--- config.mk ---
export PLATFORM = ihp-sg13g2
export DESIGN_NAME = raddr_channel
export DESIGN_NICKNAME = d
export VERILOG_FILES = /design/src/rtl/raddr_channel.sv
export SDC_FILE = /design/constraint.sdc
export NUM_CORES = 1
export LEC_CHECK = 0
export BUFFER_PORTS_ARGS = -buffer_cell sg13g2_buf_2
export CORE_MARGIN = 20
export CORE_UTILIZATION = 60
export CTS_BUF_LIST = sg13g2_buf_4 sg13g2_buf_8 sg13g2_buf_16
export DETAILED_ROUTE_END_ITERATION = 6
export PLACE_DENSITY_LB_ADDON = 0.25
export SLEW_MARGIN = 0
export SYNTH_ARGS = -nofsm -noshare
export SYNTH_HDL_FRONTEND = slang
export SYNTH_SLANG_ARGS = --single-unit
--- constraint.sdc ---
create_clock -name clk -period 4.8 [get_ports clk]
set_clock_uncertainty 0.1 [all_clocks]
set_input_delay 0.96 -clock clk [delete_from_list [all_inputs] [get_ports clk]]
set_output_delay 0.96 -clock clk [all_outputs]
set_load 0.01 [all_outputs]
--- src/rtl/raddr_channel.sv ---
// raddr_channel: AXI read-address generator for the frame-fetch path.
// Issues one 1-beat parameter burst followed by one 3-beat burst per macroblock.
// It limits the number of bursts in flight, and it pulses done once every burst has returned rlast.
//
// state  | meaning
// -------+------------------------------------------------------------
// IDLE   | waiting for start_pulse; the busy flag clears here after done
// PARAM  | parameter AR (len 0) presented at the base address
// MB     | macroblock ARs (len 2), gated by the outstanding cap
// DRAIN  | all ARs issued; waiting for the outstanding count to reach 0
module raddr_channel #(
    parameter int ID_WIDTH        = 2,
    parameter int ADDR_WIDTH      = 64,
    parameter int MAX_OUTSTANDING = 4
) (
    input  logic                  clk,
    input  logic                  rst_n,
    input  logic                  start_pulse,
    input  logic [ADDR_WIDTH-1:0] src_base_addr,
    input  logic [15:0]           mb_total,
    output logic                  busy,
    output logic                  done,
    output logic [ADDR_WIDTH-1:0] m_axi_araddr,
    output logic [7:0]            m_axi_arlen,
    output logic [2:0]            m_axi_arsize,
    output logic [1:0]            m_axi_arburst,
    output logic [ID_WIDTH-1:0]   m_axi_arid,
    output logic                  m_axi_arvalid,
    input  logic                  m_axi_arready,
    input  logic                  m_axi_rvalid,
    input  logic                  m_axi_rready,
    input  logic                  m_axi_rlast
);

    typedef enum logic [1:0] {
        S_IDLE  = 2'd0,
        S_PARAM = 2'd1,
        S_MB    = 2'd2,
        S_DRAIN = 2'd3
    } state_t;

    localparam logic [3:0] MAX_OUT = 4'(MAX_OUTSTANDING);

    state_t                state_q;
    logic                  busy_q;
    logic                  done_q;
    logic                  arvalid_q;
    logic [ADDR_WIDTH-1:0] araddr_q;
    logic [7:0]            arlen_q;
    logic [ADDR_WIDTH-1:0] base_q;
    logic [15:0]           mb_total_q;
    logic [15:0]           mb_idx_q;
    logic [3:0]            out_q;
    logic [3:0]            out_d;

    logic                  ar_hs;
    logic                  r_last_hs;
    logic                  cap_ok;
    logic [ADDR_WIDTH-1:0] base_in;
    logic                  unused_low_bits;

    // The low 9 address bits are forced to zero, so each 512 B slot is aligned
    assign base_in         = {src_base_addr[ADDR_WIDTH-1:9], 9'b0};
    assign unused_low_bits = ^src_base_addr[8:0];

    assign ar_hs     = arvalid_q & m_axi_arready;
    // An rlast seen while nothing is outstanding is ignored, so the count never underflows
    assign r_last_hs = m_axi_rvalid & m_axi_rready & m_axi_rlast & (out_q != 4'd0);
    // The cap is evaluated on next cycle's count; a new AR may follow a handshake back-to-back
    assign cap_ok    = (out_d < MAX_OUT);

    // Slot 0 holds the parameter block; macroblock i lives in slot i+1
    function automatic logic [ADDR_WIDTH-1:0] slot_addr(input logic [ADDR_WIDTH-1:0] b,
                                                        input logic [16:0] slot);
        return b + ({{(ADDR_WIDTH-17){1'b0}}, slot} << 9);
    endfunction

    // Next outstanding count: +1 per AR handshake, -1 per returned rlast, unchanged when both occur
    always_comb begin
        out_d = out_q;
        if (ar_hs && !r_last_hs) begin
            out_d = out_q + 4'd1;
        end else if (!ar_hs && r_last_hs) begin
            out_d = out_q - 4'd1;
        end
    end

    // Sequencer: the FSM plus registered AR channel, busy and done outputs
    always_ff @(posedge clk or negedge rst_n) begin
        if (!rst_n) begin
            state_q    <= S_IDLE;
            busy_q     <= 1'b0;
            done_q     <= 1'b0;
            arvalid_q  <= 1'b0;
            araddr_q   <= '0;
            arlen_q    <= 8'd0;
            base_q     <= '0;
            mb_total_q <= 16'd0;
            mb_idx_q   <= 16'd0;
            out_q      <= 4'd0;
        end else begin
            done_q <= 1'b0;
            out_q  <= out_d;
            case (state_q)
                S_IDLE: begin
                    // busy_q is still high only in the done cycle, so a start arriving then is dropped
                    if (start_pulse && !busy_q) begin
                        base_q     <= base_in;
                        mb_total_q <= mb_total;
                        mb_idx_q   <= 16'd0;
                        busy_q     <= 1'b1;
                        arvalid_q  <= 1'b1;
                        araddr_q   <= base_in;
                        arlen_q    <= 8'd0;
                        state_q    <= S_PARAM;
                    end else begin
                        busy_q <= 1'b0;
                    end
                end
                S_PARAM: begin
                    if (ar_hs) begin
                        if (mb_total_q == 16'd0) begin
                            arvalid_q <= 1'b0;
                            state_q   <= S_DRAIN;
                        end else begin
                            araddr_q  <= slot_addr(base_q, 17'd1);
                            arlen_q   <= 8'd2;
                            arvalid_q <= cap_ok;
                            state_q   <= S_MB;
                        end
                    end
                end
                S_MB: begin
                    if (ar_hs) begin
                        mb_idx_q <= mb_idx_q + 16'd1;
                        if (16'(mb_idx_q + 16'd1) == mb_total_q) begin
                            arvalid_q <= 1'b0;
                            state_q   <= S_DRAIN;
                        end else begin
                            araddr_q  <= slot_addr(base_q, {1'b0, mb_idx_q} + 17'd2);
                            arvalid_q <= cap_ok;
                        end
                    end else if (!arvalid_q) begin
                        // araddr_q already points at the pending macroblock
                        arvalid_q <= cap_ok;
                    end
                end
                S_DRAIN: begin
                    if (out_d == 4'd0) begin
                        done_q  <= 1'b1;
                        state_q <= S_IDLE;
                    end
                end
                default: begin
                    state_q <= S_IDLE;
                end
            endcase
        end
    end

    assign busy          = busy_q;
    assign done          = done_q;
    assign m_axi_araddr  = araddr_q;
    assign m_axi_arlen   = arlen_q;
    assign m_axi_arsize  = 3'b111;
    assign m_axi_arburst = 2'b01;
    assign m_axi_arid    = '0;
    assign m_axi_arvalid = arvalid_q;

endmodule

==> results of run 1 <==
## final cells by class
| class | instances | share of cell area, % |
|---|---|---|
| Timing Repair Buffer | 247 | 10.1 |
| Inverter | 38 | 1.03 |
| Tie cell | 23 | 0.826 |
| Clock buffer | 49 | 7.44 |
| Clock inverter | 8 | 0.215 |
| Multi-Input combinational cell | 798 | 43.6 |
| Sequential cell | 152 | 36.8 |
## tightest hold or removal path: stages (launching register included)
cell,delay [ps]
dfrbpq_1,170
nand2_1,40
o21ai_1,40
## final timing paths
check,start,to,slack [ps]
worst min register to register,m_axi_araddr[12],m_axi_araddr[12],180
min in group asynchronous,rst_n,m_axi_araddr[44],690
worst max-delay path,mb_idx_q[7],m_axi_araddr[55],1500
max in group asynchronous,rst_n,mb_total_q[11],2720
worst max register to register,mb_idx_q[7],m_axi_araddr[55],1500
worst min-delay path,m_axi_araddr[12],m_axi_araddr[12],180
## layer usage
metal,wire [um],part of all wire [%]
Metal2,19200,52
Metal4,1180,3.2
Metal5,71,0.19
Metal3,16400,45
## through the flow
stage	hold slack (ps)	cells	worst slack, ps
floorplan	187	1135	2640
global placement	171	1258	1610
detailed placement	176	1258	1590
CTS	182	1315	1520
global route	193	1315	1220
finish	179	1315	1500
## cell usage in the layout, fill, tap and decap left out, drive strengths merged
cell	count
a22oi	47
a21oi	51
o21ai	120
nand2b	17
and2	22
inv	46
tielo	19
nand2	89
tiehi	4
and4	11
mux2	67
nand4	26
nor3	40
nor2	64
a21o	19
nand3	48
xor2	20
nor4	29
xnor2	69
nor2b	13
and3	8
a221oi	6
buf	296
dfrbpq	152
or4	5
or3	5
or2	10
nand3b	12
## registers in the layout, summed over array words and instances, names as in the netlist
| name | cells |
|---|---|
| mb_idx_q | 16 |
| state_q | 2 |
| out_q | 4 |
| base_q | 55 |
| m_axi_arlen | 1 |
| done | 1 |
| mb_total_q | 16 |
| m_axi_araddr | 55 |
| busy | 1 |
| m_axi_arvalid | 1 |
## power groups by stage
stage,clock network (mW),logic [mW],registers [mW]
3_3_place_gp,0,1.62,2.77
2_1_floorplan,0,1.26,2.70
6_report,1.44,1.69,2.77
4_1_cts,1.44,1.68,2.77
5_1_grt,1.50,1.87,2.82
3_5_place_dp,0,1.66,2.78
## cells by family (layout without fill, tap and decap cells)
| family | Yosys count | after routing |
|---|---|---|
| other cells | 2 | 23 |
| simple gates | 399 | 399 |
| xor+xnor | 89 | 89 |
| compound gates | 243 | 243 |
| mux | 67 | 67 |
| flops | 152 | 152 |
| buf+inv | 162 | 342 |
==> flow_metrics.tcl, run 1 <==
set metrics [dict create \
    status "finished with violations" \
    violations "fanout limit" \
    synth_comb_area_leader "simple AND/OR/NAND/NOR gates" \
    synth_most_common_cell "dfrbpq_1" \
    cts-resized-gates 0 \
    yosysSeqAreaShare_pct 41.6 \
    clkSinkCount 152 \
    grt_usage_pct 10.9 \
    cts_buffers 49 \
    cp_num_buf_inv 3 \
    fillCellCount 1335 \
    synth.avg_cell_area_um2 16.1 \
    nets 1396 \
    io_pins 169 \
    synth_xor_area_share_pct 7.22 \
    synthMuxAreaShare_pct 6.82 \
    viasPerCell 6.52 \
    ys_ff_latch 152 \
    final.setup.tns_ps 0 \
    timing_hold_violations_final 0 \
    clk_pin_slew_ps 30 \
    path_class "flop to flop" \
    grt_pass1_wl_mm 57.9 \
    setup_viol 0 \
    ys.flop_type "dfrbpq_1" \
    max_stage_delay_ps 520 \
    areaGrowthSynthToFinish_pct 13.0 \
    fin_area_um2 20200 \
    power_density_nw_per_um2 292 \
    place_area_um2 18700 \
    crit_path_start_kind "flop" \
    rr_worst_depth 13 \
    p_switching_mw 1.69 \
    diodes 0 \
    swShare_pct 28.6 \
    clock_power_share_pct 24.4 \
    maxCapViolations 0 \
    first_iter_violations 425 \
    hold_depth 2 \
    grt_busiest_layer "Metal2" \
    cts_tree "built" \
    layout-drive-gt1-share_pct 17.0 \
    drc 0 \
    antenna_found_initial 0 \
    clock_path_buffers 3 \
    intPower_mw 4.21 \
    crit_cells 13 \
    initial_core_util_pct 62.4 \
    cp_max_fo 8 \
    metal2_usage_pct 27.4 \
    crit_arrival_ps 3430 \
    yosys.area_share.simple_pct 21.8 \
    die_w_um 213 \
    drv_slew 0 \
    finalPower_mw 5.90 \
    max_freq_ghz 0.303 \
    portBuffers 136 \
    cts_root_buf "buf_8" \
    synthTopCellsByArea "dfrbpq_1 42%, mux2_1 6.6%, o21ai_1 6.1%" \
    synth_cells 1114 \
    synth.cell_area_um2 17900 \
    regArea_um2 7450 \
    dieArea_um2 45200 \
    synth_compound_area_share_pct 13.4 \
    fin_crit_sh_pct 68.8 \
    nWellTaps 0 \
    die_h_um 213 \
    crit_chain "buf_1 > and4_1 > nand4_1 > nand3_1 > a221oi_1 > a221oi_1 > a21oi_2 > nor4_2 > buf_1 > buf_1 > nor4_2 > xnor2_1 > o21ai_1" \
    ys_types 41 \
    cts_max_level 5 \
    slew_headroom_pct 75.9 \
    metal3_usage_pct 17.0 \
    grt_start_max_net_pins 17 \
    hold_path_class "flop to flop" \
    p_leak_nw 659 \
    vias 8572 \
    slowest_stage "a221oi_1" \
    ant_nets 0 \
    final_core_utilization_pct 70.5 \
    coreArea_um2 28700 \
    p_seq_share_pct 47.0 \
    dp_hpwl_mm 28.4 \
    crit_required_ps 4930 \
    netlist.area_leader.share_pct 41.6 \
    combinationalPowerShare_pct 28.6 \
    fin_crit_ps 3300 \
    rsz0062_at_grt "false" \
    max_slew.worst_pin.slew_ps 604 \
    yosysWarnings 1 \
    multi_input_comb_area_um2 8810 \
    grt_pass1_vias 8723 \
    placementRows 44 \
    endpoint_kind "flop" \
    gp_congestion 0.560 \
    critPathTopFamily "simple AND/OR/NAND/NOR gates" \
    synth_top_area_cell "dfrbpq_1" \
    ir_worst_vdd_mv 4.51 \
    synthTopCellsByCount "152 x dfrbpq_1, 120 x o21ai_1, 85 x nand2_1" \
    drv_fanout 1 \
    cp_common_cell "buf_1" \
    cts_setup_buffers 0 \
    drtPass1Iterations 4 \
    wl_per_cell_um 28.0 \
    worstSkewPairLatency_ps 370 \
    wirelength_mm 36.9 \
    use_metal4_pct 0.296 \
    hold_buffers 0 \
    grt_overflow 0 \
]
Power figures use the tool's default switching activity.
==> run 2, diff against run 1 <==
Settings changed: CORE_UTILIZATION 60 to 58.
Clock period 4.8 ns to 3.2 ns, I/O delays scaled along.
==> run 2 against run 1 <==
  * The flow still finishes with violations (fanout limit)
  * Clock power increased by 50%
  * First-iteration DRC count is 40% higher
  * Cell area increased by 0.68%
  * Count of clock-buffer cells in the layout did not move
  * Critical path type unchanged
==> flow_metrics.tcl, run 2 (synthesized netlist as in run 1, its figures left out) <==
set metrics [dict create \
    status "finished with violations" \
    violations "fanout limit" \
    final_core_utilization_pct 68.3 \
    layout_commonest_cell "dfrbpq_1" \
    portBuffers 136 \
    crit_arrival_ps 3080 \
    drc 0 \
    grt_start_max_net_pins 17 \
    diodes 0 \
    cts_root_buf "buf_8" \
    placementRows 45 \
    power_density_nw_per_um2 438 \
    crit_path_start_kind "flop" \
    drv_fanout 1 \
    max_slew.worst_pin.slew_ps 517 \
    crit_required_ps 3330 \
    hold_path_class "flop to flop" \
    drtPass1Iterations 5 \
    cts_setup_buffers 0 \
    max_freq_ghz 0.340 \
    dieArea_um2 46500 \
    wirelength_mm 37.9 \
    rr_worst_depth 14 \
    cts-resized-gates 0 \
    final.setup.tns_ps 0 \
    layout-drive-gt1-share_pct 17.5 \
    cts_buffers 49 \
    grt_usage_pct 10.8 \
    wl_per_cell_um 28.6 \
    max_stage_delay_ps 460 \
    worstSkewPairLatency_ps 370 \
    die_w_um 216 \
    areaGrowthSynthToFinish_pct 13.8 \
    path_class "flop to flop" \
    fin_crit_sh_pct 92.0 \
    hold_buffers 0 \
    cp_max_fo 8 \
    cp_common_cell "buf_1" \
    grt_pass1_wl_mm 58.4 \
    clkSinkCount 152 \
    grt_overflow 0 \
    vias 8534 \
    die_h_um 216 \
    layout_common_cells "152 x dfrbpq_1, 141 x buf_2, 120 x o21ai_1, 112 x buf_1, 85 x nand2_1" \
    p_leak_nw 728 \
    fin_crit_ps 2940 \
    crit_chain "nand3_1 > buf_1 > nor2_1 > a221oi_1 > a21oi_1 > nor2_1 > a221oi_1 > a21oi_2 > nor4_2 > buf_1 > buf_1 > nor4_2 > xnor2_1 > o21ai_1" \
    endpoint_kind "flop" \
    clk_pin_slew_ps 20 \
    coreArea_um2 29800 \
    nWellTaps 0 \
    slowest_stage "nor4_2" \
    antenna_found_initial 0 \
    nets 1406 \
    clock_path_buffers 3 \
    drv_slew 0 \
    slew_headroom_pct 79.4 \
    timing_hold_violations_final 0 \
    grt_pass1_vias 8523 \
    cts_max_level 5 \
    ir_worst_vdd_mv 7.86 \
    maxCapViolations 0 \
    stdcell_count 1325 \
    io_pins 169 \
    hold_depth 2 \
    cts_tree "built" \
    rsz0062_at_grt "false" \
    initial_core_util_pct 60.0 \
    dp_hpwl_mm 29.6 \
    setup_viol 0 \
    first_iter_violations 593 \
    place_inst 1268 \
    viasPerCell 6.44 \
    ant_nets 0 \
    gp_congestion 0.541 \
]
run 2: changes by cell type in the layout (fill, tap and decap cells not counted):
cell | before | now
buf_4 | 0 | 1
buf_1 | 111 | 112
buf_8 | 33 | 36
buf_2 | 136 | 141
run 2: through the flow:
stage                     hold slack [ps]  total power, mW  area, um^2  setup WS, ps
after floorplan                       187             5.93       18000          1040
after global routing                  205             9.38       20400          42.3
final                                 183             8.92       20400           257
after CTS                             188             8.93       20400           271
after detailed placement              181             6.74       18800           317
after global placement                171             6.64       18800           394
run 2: report_power, final:
group | internal [mW] | total [mW] | switching (mW)
combinational | 1.18 | 2.59 | 1.41
sequential | 3.70 | 4.16 | 0.466
clock | 1.49 | 2.16 | 0.670
run 2: metal layers:
layer	GRT usage [%]	wire [um]	vias up
Metal1	-	-	4394
Metal2	28.8	21000	3899
Metal3	15.9	15600	239
Metal4	0.00958	1350	2
Metal5	0	1	-
run 2: final timing paths:
kind                       slack, ps           start               end
hold / removal                   180  m_axi_arlen[1]    m_axi_arlen[1]
setup reg to reg                 260     mb_idx_q[3]  m_axi_araddr[46]
max in group asynchronous       1750           rst_n        base_q[13]
hold reg to reg                  180  m_axi_arlen[1]    m_axi_arlen[1]
min in group asynchronous        450           rst_n  m_axi_araddr[43]
setup / recovery                 260     mb_idx_q[3]  m_axi_araddr[46]
run 2: worst max-delay path, delay by kind of cell (launching register included):
family / cells / cell delay, ps
flops: 1 / 280
compound gates: 5 / 720
buf+inv: 3 / 650
simple gates: 5 / 960
xor+xnor: 1 / 100
run 2: area by class of cell:
class                      instances  area (um^2)
timing repair buffer             257         2180
clock buffer                      49         1500
tie                               23          167
sequential                       152         7450
fill                            1413         9450
inverter                          38          209
multi-input combinational        798         8810
clock inverter                     8         43.5
==> run 3, diff against run 2 <==
Settings changed: ABC_AREA from default to 1, CORE_UTILIZATION 58 to 57.
==> run 3 against run 2 <==
  * The flow still finishes with violations (fanout limit)
  * Count of clock-buffer cells in the layout is the same
  * Fmax shrank 7.5%
  * Critical path type unchanged
  * First-iteration DRC count shrank 24%
==> flow_metrics.tcl, run 3 <==
set metrics [dict create \
    fin_crit_ps 3180 \
    rsz0062_at_grt "true" \
    ys_types 33 \
    dp_hpwl_mm 25.5 \
    grt_usage_pct 10.2 \
    hold_buffers 0 \
    slowest_stage "dfrbpq_2" \
    die_h_um 206 \
    gp_congestion 0.547 \
    first_iter_violations 450 \
    multi_input_comb_area_um2 6920 \
    initial_core_util_pct 58.4 \
    crit_path_start_kind "flop" \
    netlist.area_leader.share_pct 47.4 \
    die_w_um 206 \
    slew_headroom_pct 84.9 \
    grt_pass1_wl_mm 50.7 \
    grt_overflow 0 \
    vias 8303 \
    worstSkewPairLatency_ps 370 \
    path_class "flop to flop" \
    place_area_um2 17400 \
    ys_ff_latch 152 \
    place_inst 1313 \
    ir_worst_vdd_mv 8.31 \
    synth_cells 1119 \
    portBuffers 136 \
    use_metal4_pct 0.106 \
    fin_area_um2 19500 \
    max_stage_delay_ps 210 \
    grt_busiest_layer "Metal2" \
    nets 1505 \
    power_density_nw_per_um2 481 \
    layout_commonest_cell "inv_1" \
    synth.avg_cell_area_um2 14.0 \
    cts_max_level 5 \
    fillCellCount 1259 \
    maxCapViolations 0 \
    setup_viol 0 \
    viasPerCell 5.83 \
    yosysWarnings 1 \
    timing_hold_violations_final 0 \
    placementRows 43 \
    wirelength_mm 33.6 \
    ant_nets 0 \
    cp_max_fo 7 \
    final_core_utilization_pct 72.3 \
    synth_top_area_cell "dfrbpq_1" \
    cts_tree "built" \
    endpoint_kind "flop" \
    synthTopCellsByCount "157 x nand2_1, 155 x inv_1, 152 x dfrbpq_1" \
    drv_fanout 1 \
    violations "fanout limit" \
    cts_buffers 49 \
    hold_path_class "flop to flop" \
    clock_path_buffers 3 \
    hold_slack_ps 190 \
    nWellTaps 0 \
    grt_start_max_net_pins 17 \
    drc 0 \
    yosysSeqAreaShare_pct 47.4 \
    hold_depth 2 \
    stdcell_count 1424 \
    crit_required_ps 3350 \
    rr_worst_depth 29 \
    dieArea_um2 42500 \
    areaGrowthSynthToFinish_pct 23.8 \
    coreArea_um2 26900 \
    status "finished with violations" \
    cts_root_buf "buf_8" \
    grt_pass1_vias 8071 \
    max_slew.worst_pin.slew_ps 377 \
    setup_ws_ps 18.0 \
    metal2_usage_pct 25.4 \
    regArea_um2 7450 \
    clkSinkCount 152 \
    metal3_usage_pct 16.4 \
    cp_common_cell "nand2_2" \
    fin_crit_sh_pct 99.4 \
    wl_per_cell_um 23.6 \
    finalPower_mw 9.35 \
    diodes 0 \
    synth.cell_area_um2 15700 \
    drtPass1Iterations 5 \
    clk_pin_slew_ps 20 \
    dp_slack_ps -74.0 \
    antenna_found_initial 0 \
    p_leak_nw 599 \
    layout-drive-gt1-share_pct 18.0 \
    crit_arrival_ps 3330 \
    layout_common_cells "161 x inv_1, 155 x nand2_1, 149 x dfrbpq_1, 147 x buf_1, 144 x buf_2" \
    synth_most_common_cell "nand2_1" \
    drv_slew 0 \
    synthTopCellsByArea "dfrbpq_1 47%, o21ai_1 8.1%, nand2_1 7.2%" \
    io_pins 169 \
    final.setup.tns_ps 0 \
    max_freq_ghz 0.314 \
    ys.flop_type "dfrbpq_1" \
]
run 3: changes by cell type in the layout (fill, tap and decap cells not counted), sizes merged, moves of 13 or more:
cell   before  now
o21ai     120  140
nor3       40   25
and2       22    6
mux2       67   17
a21oi      51  100
xnor2      69   44
nand4      26   13
inv        46  173
a22oi      47   12
nand3      48   34
nor4       29   10
nor2       64  103
nand2      89  177
buf       306  343
run 3: kinds of logic (layout without fill, tap and decap cells):
family                 after synthesis  in the layout  share of synthesized area [%]
flip-flops                         152            152                           47.4
AO/OA/AOI/OAI                      262            262                           15.5
other                                2             23                         0.0923
multiplexers                        17             17                           1.96
AND/OR/NAND/NOR                    402            402                           21.2
XOR/XNOR                            52             52                           4.80
buffers and inverters              232            516                           9.04
run 3: critical path: cells and delay by family (launching register included):
family,cells,cell delay [ps]
simple gates,19,1720
buf+inv,7,660
compound gates,2,240
flops,1,210
xor+xnor,1,130
run 3: cell type report:
cell class	instances	share of cell area, %
Clock buffer	49	7.73
Sequential cell	152	38.3
Multi-Input combinational cell	733	35.6
Tie cell	23	0.858
Clock inverter	8	0.224
Timing Repair Buffer	294	12.5
Inverter	165	4.78
run 3: what timing repair did:
action	4_1_cts	5_1_grt
setup endpoints to repair	9	54
resized for setup	2	19
setup buffers	5	53
pin swaps	3	30
run 3: worst paths after layout:
check,slack [ps],to,startpoint
worst max-delay path,20,m_axi_araddr[59],state_q[1]
worst min-delay path,190,m_axi_araddr[10],m_axi_araddr[10]
worst max register to register,20,m_axi_araddr[59],state_q[1]
worst min register to register,190,m_axi_araddr[10],m_axi_araddr[10]
max in group asynchronous,1850,mb_total_q[9],rst_n
min in group asynchronous,420,m_axi_araddr[42],rst_n
run 3: report_power, final:
part / internal (mW) / total, mW / switching, mW
registers: 3.79 / 4.13 / 0.337
clock network: 1.49 / 2.15 / 0.660
logic: 1.21 / 3.08 / 1.86
run 3: per-layer routing:
layer   routed length, um  share of wire, %
Metal3              14800                44
Metal2              17200                51
Metal4               1570               4.7
Metal5                  0                 0
